**src/rtl/mask_compress_expand_stream.sv**
```systemverilog
// mask_compress_expand_stream
//
// Two-stage streaming mask compress / expand unit.
//   compress (mode=0): the elements of datain_a selected by maskin are packed
//     into the low output lanes in ascending order; the remaining upper lanes
//     carry datain_src.
//   expand   (mode=1): the low elements of datain_a are scattered, in order,
//     into the lanes whose mask bit is set; clear lanes carry datain_src.
//
// Stage 1 registers the input vectors together with a per-lane source index
// and a lane-active flag. Stage 2 performs the lane muxing and registers
// dataout / ocount. Each stage advances when the stage after it is empty or
// is itself advancing, so a full pipeline keeps one vector per cycle moving.
//
// Build option:
//   MASK_COMPRESS_EXPAND_EN  defined   -> mode selects compress or expand.
//                            undefined -> mode is ignored, compress only,
//                                         expand lane mapping not built.
//
// Ports:
//   clock       in   rising-edge clock
//   resetn      in   asynchronous active-low reset
//   ivalid      in   upstream vector valid
//   oready      out  a vector can be accepted this cycle
//   ovalid      out  dataout / ocount valid
//   iready      in   downstream accepts the output this cycle
//   mode        in   0 = compress, 1 = expand (sampled with ivalid)
//   maskin      in   element select, bit i for element i
//   datain_src  in   pass-through elements, element i at [i*DW +: DW]
//   datain_a    in   source elements, same packing
//   dataout     out  result vector, same packing
//   ocount      out  popcount of the mask belonging to the output vector

module mask_compress_expand_stream #(
  parameter int VECTOR_SIZE = 8,
  parameter int DATA_WIDTH  = 64
) (
  input  logic                                clock,
  input  logic                                resetn,
  input  logic                                ivalid,
  output logic                                oready,
  output logic                                ovalid,
  input  logic                                iready,
  input  logic                                mode,
  input  logic [VECTOR_SIZE-1:0]              maskin,
  input  logic [VECTOR_SIZE*DATA_WIDTH-1:0]   datain_src,
  input  logic [VECTOR_SIZE*DATA_WIDTH-1:0]   datain_a,
  output logic [VECTOR_SIZE*DATA_WIDTH-1:0]   dataout,
  output logic [$clog2(VECTOR_SIZE+1)-1:0]    ocount
);

  localparam int VS = VECTOR_SIZE;
  localparam int DW = DATA_WIDTH;
  localparam int IW = $clog2(VS);
  localparam int CW = $clog2(VS + 1);
  localparam int VW = VS * DW;

  // ------------------------------------------------------------------
  // Mask ranks: rank[i] = number of set mask bits strictly below bit i.
  // ------------------------------------------------------------------
  logic [CW-1:0] rank [VS];
  logic [CW-1:0] pop_count;

  always_comb begin
    logic [CW-1:0] acc;
    acc = '0;
    for (int i = 0; i < VS; i++) begin
      rank[i] = acc;
      acc     = acc + CW'(maskin[i]);
    end
    pop_count = acc;
  end

  // ------------------------------------------------------------------
  // Compress mapping: output lane j takes the element whose mask bit is
  // set and whose rank equals j. At most one bit can match per lane.
  // ------------------------------------------------------------------
  logic [VS*IW-1:0] cmp_sel;
  logic [VS-1:0]    cmp_act;

  genvar gi;
  generate
    for (gi = 0; gi < VS; gi++) begin : g_cmp
      logic [IW-1:0] sel;
      logic          act;

      always_comb begin
        sel = '0;
        act = 1'b0;
        for (int i = 0; i < VS; i++) begin
          if (maskin[i] && (rank[i] == CW'(gi))) begin
            sel = IW'(i);
            act = 1'b1;
          end
        end
      end

      assign cmp_sel[gi*IW +: IW] = sel;
      assign cmp_act[gi]          = act;
    end
  endgenerate

  // ------------------------------------------------------------------
  // Lane mapping chosen for this vector.
  // ------------------------------------------------------------------
  logic [VS*IW-1:0] lane_sel;
  logic [VS-1:0]    lane_act;

`ifdef MASK_COMPRESS_EXPAND_EN
  // Expand mapping: a set lane i takes element rank[i]; rank[i] < VS for
  // every lane, so the low IW bits hold it exactly.
  logic [VS*IW-1:0] exp_sel;

  generate
    for (gi = 0; gi < VS; gi++) begin : g_exp
      assign exp_sel[gi*IW +: IW] = rank[gi][IW-1:0];
    end
  endgenerate

  assign lane_sel = mode ? exp_sel : cmp_sel;
  assign lane_act = mode ? maskin  : cmp_act;
`else
  logic unused_mode;

  assign unused_mode = mode;
  assign lane_sel    = cmp_sel;
  assign lane_act    = cmp_act;
`endif

  // ------------------------------------------------------------------
  // Handshake: a stage advances when its successor is empty or advancing.
  // ------------------------------------------------------------------
  logic s1_valid_reg;
  logic ovalid_reg;
  logic s1_adv;
  logic s2_adv;
  logic in_fire;

  assign s2_adv  = !ovalid_reg || iready;
  assign s1_adv  = !s1_valid_reg || s2_adv;
  assign oready  = s1_adv;
  assign in_fire = ivalid && s1_adv;

  // ------------------------------------------------------------------
  // Stage 1: input vectors plus lane mapping.
  // ------------------------------------------------------------------
  logic [VW-1:0]    s1_src_reg;
  logic [VW-1:0]    s1_a_reg;
  logic [VS*IW-1:0] s1_sel_reg;
  logic [VS-1:0]    s1_act_reg;
  logic [CW-1:0]    s1_cnt_reg;

  always_ff @(posedge clock or negedge resetn) begin
    if (!resetn) begin
      s1_valid_reg <= 1'b0;
      s1_src_reg   <= '0;
      s1_a_reg     <= '0;
      s1_sel_reg   <= '0;
      s1_act_reg   <= '0;
      s1_cnt_reg   <= '0;
    end else begin
      if (s1_adv) begin
        s1_valid_reg <= ivalid;
      end
      // Payload only moves on a real transfer so idle inputs leave no trace.
      if (in_fire) begin
        s1_src_reg <= datain_src;
        s1_a_reg   <= datain_a;
        s1_sel_reg <= lane_sel;
        s1_act_reg <= lane_act;
        s1_cnt_reg <= pop_count;
      end
    end
  end

  // ------------------------------------------------------------------
  // Stage 2: lane muxing and output registers.
  // ------------------------------------------------------------------
  logic [VW-1:0] dataout_next;
  logic [VW-1:0] dataout_reg;
  logic [CW-1:0] ocount_reg;

  generate
    for (gi = 0; gi < VS; gi++) begin : g_out
      logic [IW-1:0] sel;

      assign sel = s1_sel_reg[gi*IW +: IW];
      assign dataout_next[gi*DW +: DW] = s1_act_reg[gi] ? s1_a_reg[int'(sel)*DW +: DW]
                                                        : s1_src_reg[gi*DW +: DW];
    end
  endgenerate

  always_ff @(posedge clock or negedge resetn) begin
    if (!resetn) begin
      ovalid_reg  <= 1'b0;
      dataout_reg <= '0;
      ocount_reg  <= '0;
    end else begin
      if (s2_adv) begin
        ovalid_reg <= s1_valid_reg;
      end
      // Output registers only change when a new vector moves in, which keeps
      // them stable while the downstream stalls.
      if (s2_adv && s1_valid_reg) begin
        dataout_reg <= dataout_next;
        ocount_reg  <= s1_cnt_reg;
      end
    end
  end

  assign ovalid  = ovalid_reg;
  assign dataout = dataout_reg;
  assign ocount  = ocount_reg;

endmodule

```
**config.mk**
```make
export PLATFORM = asap7
export DESIGN_NAME = mask_compress_expand_stream
export DESIGN_NICKNAME = d
export VERILOG_FILES = /design/src/rtl/mask_compress_expand_stream.sv
export SDC_FILE = /design/constraint.sdc
export NUM_CORES = 2
export LEC_CHECK = 0
export ABC_AREA = 0
export BUFFER_PORTS_ARGS = -buffer_cell BUFx2_ASAP7_75t_R
export CORE_MARGIN = 2.5
export CORE_UTILIZATION = 45
export CORNER = BC
export DETAILED_ROUTE_END_ITERATION = 10
export HOLD_SLACK_MARGIN = 8.0
export PLACE_DENSITY_LB_ADDON = 0.08
export SYNTH_ARGS = -nofsm -noshare
export SYNTH_HDL_FRONTEND = slang
export SYNTH_SLANG_ARGS = --single-unit
```
**constraint.sdc**
```tcl
# times in ps, capacitances in fF
create_clock -name clock -period 510 [get_ports clock]
set_input_delay 51 -clock clock [delete_from_list [all_inputs] [get_ports clock]]
set_output_delay 51 -clock clock [all_outputs]
set_load 10 [all_outputs]
```
==> Word level (Yosys, flattened, before mapping) <==
Cells that the tools add are included.
{ "classes": {"n_addsub": 7, "n_eq_ne": 42, "shifts": 8, "n_mux": 109, "n_reduce_logical": 63} }
{ "op_table": {"columns": ["operator", "count"], "rows": [
  ["512-bit by 10-bit variable part select with 64-bit output", 8],
  ["64-bit two-way mux", 8],
  ["3-bit two-way mux", 42],
  ["4-bit by 3-bit equality test with 1-bit output, second input constant", 16],
  ["1-bit two-way mux", 53],
  ["1-bit logical AND", 52],
  ["4-bit by 2-bit equality test with 1-bit output, second input constant", 8],
  ["4-bit zero test", 7],
  ["4-bit by 1-bit adder with 4-bit output", 4],
  ["4-bit by 1-bit equality test with 1-bit output, second input constant", 4],
  ["2-bit by 3-bit equality test with 1-bit output, second input constant", 4],
  ["3-bit equality test, second input constant", 4],
  ["2-bit two-way mux", 6],
  ["3-bit by 2-bit equality test with 1-bit output, second input constant", 2],
  ["3-bit by 1-bit adder with 4-bit output", 1],
  ["2-bit equality test, second input constant", 2],
  ["2-bit by 1-bit adder with 3-bit output", 1],
  ["3-bit by 1-bit equality test with 1-bit output, second input constant", 1],
  ["1-bit by 1-bit adder with 2-bit output", 1],
  ["2-bit by 1-bit equality test with 1-bit output, second input constant", 1],
  ["1-bit zero test", 2],
  ["1-bit logical OR", 2]
]} }
{ "word_totals": {"register_bits": 1578, "in_bits": 1037, "output_inout_bits": 518, "elab_cells": 238} }

==> Longest topological paths before layout <==
{ "depth": {"ltp_word": 9, "depth_mapped": 13, "mapped_depth_nobuf": 12} }

==> Least setup slack after synthesis <==
OpenSTA, ideal clock, no wires.
{ "synth_timing": {"kind": "input-to-reg", "startpoint": "in maskin[0]", "endpoint": "reg s1_sel_reg[12]", "setup_ps": 15.5, "t_arrival_ps": 372.0, "t_required_ps": 494.5, "path_slack_ps": 122.5, "stages": 13, "n_path_buf": 1, "path_cell_list": "INVx1 > FAx1 > BUFx2 > AND2x2 > AND2x2 > NOR2x1 > FAx1 > INVx1 > AND3x1 > AOI22x1 > OR2x2 > AO21x1 > AOI22x1"} }
{ "synth_between": {"elab_chain_len": 9, "elab_cells_between_ends": 21, "classes_between": "add/sub: 6; eq/ne: 5; mux: 5; reduce/logical: 5"} }
{ "synth_lines": {"columns": ["element", "line", "text"], "rows": [
  ["from (decl)", "45", "input logic [VECTOR_SIZE-1:0] maskin,"],
  ["1-bit by 1-bit adder with 2-bit output (*)", "69", "acc = acc + CW'(maskin[i]);"],
  ["2-bit by 1-bit adder with 3-bit output (*)", "69", null],
  ["3-bit by 1-bit adder with 4-bit output / 3-bit equality test (equally long branches)", "69, 91", null],
  ["4-bit by 1-bit adder with 4-bit output (tied with other cells) (3 in series)", "69", null],
  ["4-bit by 3-bit equality test with 1-bit output (tied with other cells)", "91", "if (maskin[i] && (rank[i] == CW'(gi))) begin"],
  ["1-bit logical AND / 3-bit two-way mux (equally long branches)", "91", null],
  ["3-bit two-way mux (*)", "91", null],
  ["to (signal assigned)", "169", "s1_sel_reg <= lane_sel;"],
  ["to (decl)", "149", "logic [VS*IW-1:0] s1_sel_reg;"]
]} }
Every way passes the cells marked *; elsewhere a longest branch is shown, timed or not.
A chain may end at the register's enable or synchronous reset.

==> Worst setup path after layout <==
{ "layout_timing": {"startpoint": "reg s1_valid_reg", "endpoint": "reg s1_src_reg[393]"} }
{ "layout_between": {"elab_chain_len": 3} }
{ "layout_lines": {"columns": ["element", "line", "text"], "rows": [
  ["from (decl)", "133", "logic s1_valid_reg;"],
  ["from (signal assigned)", "163", "s1_valid_reg <= ivalid;"],
  ["1-bit zero test", "140", "assign s1_adv = !s1_valid_reg || s2_adv;"],
  ["1-bit logical OR", "140", null],
  ["1-bit logical AND", "142", "assign in_fire = ivalid && s1_adv;"],
  ["to (signal assigned)", "167", "s1_src_reg <= datain_src;"],
  ["to (decl)", "147", "logic [VW-1:0] s1_src_reg;"]
]} }
Every way passes these cells.

==> metrics <==
post-synthesis area per instance 0.1301 µm²; final number of setup-violating endpoints 0; Inserted Diodes 0; post-CTS setup buffer count 0; maximum vdd drop 5.918 mV; global-route wire length before repair 90440 µm; actual transition at the worst max-transition pin 372.8 ps; number of buffer and inverter stages on the critical path 2; Bufs on Longest Clock Path 4; number of nets in the finished design 18770; ordered list of cells on the worst path OR3x4 > AND2x6 > BUFx24 > NOR2x1 > AO21x1 > BUFx2; number of clock sinks seen by CTS 1570; gate count after technology mapping 10820; number of pins with negative max-slew slack in the final report 85; Worst setup EP type flop; static leakage 1015 nW; number of standard-cell rows in the floorplan 206; most common flop cell mapped by yosys DFFASRHQNx1_ASAP7_75t_R; most common library cell in the layout ignoring fill and taps BUFx2_ASAP7_75t_R; fraction of the cycle the final worst path needs 91.87%; Top-Level Pins 1555; average wire per cell in the routed design 3.893 µm; TritonCTS clock tree done; area overhead of the layout relative to synthesis 37.72%; family with the most delay on the worst path simple AND/OR/NAND/NOR gates; post-layout worst setup margin 41.46 ps; number of storage elements in the synthesis netlist 1570; ranking of synthesized cells by area DFFASRHQNx1_ASAP7_75t_R 42%, OA211x2_ASAP7_75t_R 12%, AO21x1_ASAP7_75t_R 11%; FFs w/ async S/R, synth 100.0%; remaining antenna violation count 0; Worst path depth 6; 1st-pass router iterations 5; post-synth design cell area 1408 µm²; Final Skew 12.59 ps; clock transition at the registers of the reported paths 15 ps; final cell count without fillers 18430; DP HPWL 52670 µm; WS Path Type reg2reg; die outline area 3713 µm²; TritonCTS buffer count 93; cell with the largest stage delay on the worst path OR3x4_ASAP7_75t_R; total of buffers placed on input and output ports 1553; Total Wirelength 71730 µm; via count of the first global-routing pass 116700; fillers 16680; pin count of the biggest net entering global routing 137; highest-count cells in the layout ignoring fill and taps 6076 x BUFx2_ASAP7_75t_R, 1773 x AO21x1_ASAP7_75t_R, 1570 x DFFASRHQNx1_ASAP7_75t_R, 1570 x TIEHIx1_ASAP7_75t_R, 1435 x NAND2x1_ASAP7_75t_R; final setup TNS 0 ps; clock root buffer master BUFx16f_ASAP7_75t_R; area occupied by registers 595.2 µm²; sequential share of the synthesized area 42.27%; total number of vias 148700; post-route standard cell area excluding fillers 1939 µm²; deepest level of the CTS H-tree 3; violations in the final reports max-slew violations; xor and xnor fraction of the mapped netlist area 0.1502%; post-CTS sizing 0; pwr/cell area 12600 nW/µm²; compound-cell area share of the yosys netlist 27.54%; RSZ-0062 raised after global routing no; number of buffers inserted for hold repair after clock tree synthesis 2781; initial core utilization 45.29%; number of max-capacitance violations reported 0; area fraction of the dominant cell type after synthesis 42.27%; CP Launch Type flop; total power after layout 24.42 mW; multi-input logic area 689.7 µm²; adder-cell area share of the yosys netlist 0.05282%; Hold Path Cell Cnt 5; Remaining Overflow, GRT 0; largest incremental delay on the critical path 68 ps; class of the worst hold path in2reg; status finished with violations; Detailed Route Iter0 Violations 4828; number of instances in the placed design 13730; remaining design rule violation count 0; count of cell types in the netlist 32; global-route usage over all layers 21.37%; Worst Reg-to-Reg Cells 6; die outline width 60.93 µm; max_slew headroom -16.50%; warning count from the yosys run 1; share of layout cells above drive strength 1 48.00%; final-report hold violation count 0; Post-Place Setup Slack 98.27 ps; fin crit period 468.5 ps; drt via density 8.069; highest fanout seen on the critical path 92; Die Y-Extent 60.93 µm; placeable core area 3109 µm²; clock latency of the later-clocked register in the worst-skew pair 107 ps; post-place instance area 1557 µm²; CP Data Arrival Time 553 ps; global placement routability congestion 0.6884; CP Data Required Time 594 ps; main combinational cell family by area after synthesis compound AO/OA/AOI/OAI gates; area leader, netlist DFFASRHQNx1_ASAP7_75t_R; maximum clock rate 2.134 GHz; simple-gate share of the synthesized area 21.22%
[cell usage after synthesis (2+ instances only)]
library cell,n
OAI21x1_ASAP7_75t_R,86
AO32x1_ASAP7_75t_R,5
AND4x1_ASAP7_75t_R,10
DFFASRHQNx1_ASAP7_75t_R,1570
OR3x1_ASAP7_75t_R,448
OA211x2_ASAP7_75t_R,1415
XNOR2x1_ASAP7_75t_R,2
AOI22x1_ASAP7_75t_R,25
OR2x2_ASAP7_75t_R,133
OAI22x1_ASAP7_75t_R,31
NOR3x1_ASAP7_75t_R,2
AO21x1_ASAP7_75t_R,1773
NOR2x1_ASAP7_75t_R,665
OA21x2_ASAP7_75t_R,233
NAND2x1_ASAP7_75t_R,1436
XNOR2x2_ASAP7_75t_R,7
OR4x1_ASAP7_75t_R,6
AND3x1_ASAP7_75t_R,553
FAx1_ASAP7_75t_R,3
OA22x2_ASAP7_75t_R,60
AND2x2_ASAP7_75t_R,156
BUFx2_ASAP7_75t_R,1020
AOI211x1_ASAP7_75t_R,3
XOR2x2_ASAP7_75t_R,4
BUFx3_ASAP7_75t_R,81
AOI21x1_ASAP7_75t_R,133
INVx1_ASAP7_75t_R,958
[worst paths after layout]
path                                               start                           to  slack, ps
worst max-delay path            s1_valid_reg$_DFFE_PN0P_  s1_src_reg[393]$_DFFE_PN0P_         41
worst min-delay path                       datain_a[317]    s1_a_reg[317]$_DFFE_PN0P_          9
worst max register to register  s1_valid_reg$_DFFE_PN0P_  s1_src_reg[393]$_DFFE_PN0P_         41
worst min register to register   dataout[48]$_DFFE_PN0P_      dataout[48]$_DFFE_PN0P_         39
max in group asynchronous                         resetn  s1_src_reg[110]$_DFFE_PN0P_        318
min in group asynchronous                         resetn     dataout[486]$_DFFE_PN0P_         32
[power by group]
group | internal [mW] | leakage, nW | switching, mW
combinational | 5.51 | 783 | 7.91
sequential | 5.36 | 183 | 0.991
clock | 2.76 | 50.2 | 1.90
total | 13.6 | 1020 | 10.8
[metal layers]
metal,vias to the layer above,share of wire (%),GRT usage (%),routed length (µm)
M7,-,0.27,0.6275,191
M6,24,0.20,0.1610,143
M5,79,9.4,12.50,6722
M4,2470,20,13.92,14010
M3,16830,45,40.22,32550
M2,80190,25,39.07,18110
M1,49070,-,-,-
[through the flow]
stage          util, %  hold slack [ps]
6_report         62.37            8.639
5_1_grt          62.37            5.747
4_1_cts          58.25           -43.36
3_5_place_dp     50.08            38.57
3_3_place_gp     50.08            38.42
2_1_floorplan        -            34.10
[tightest hold or removal path, delay by kind of cell]
family	cells	cell delay, ps
AND/OR/NAND/NOR	1	15
AO/OA/AOI/OAI	1	15
buffers and inverters	3	39
[kinds of logic after synthesis]
| group | count (synthesis) |
|---|---|
| AOI/OAI and AO/OA | 3766 |
| xor gates and xnor gates | 13 |
| adders and majority gates | 4 |
| buffers and inverters | 2059 |
| DFF | 1570 |
| other | 1 |
| and+or+nand+nor | 3410 |
[cell type report]
type                    count  area share (%)
flip-flops and latches   1570           30.69
tie cells                1570           3.542
inverters                 958           2.176
well taps                 620          0.9324
clock inverters            39          0.2587
repair buffers           6348           24.44
clock buffers             128           2.382
multi-input cells        7193           35.57
No activity file was read; power rests on OpenSTA's default activity.
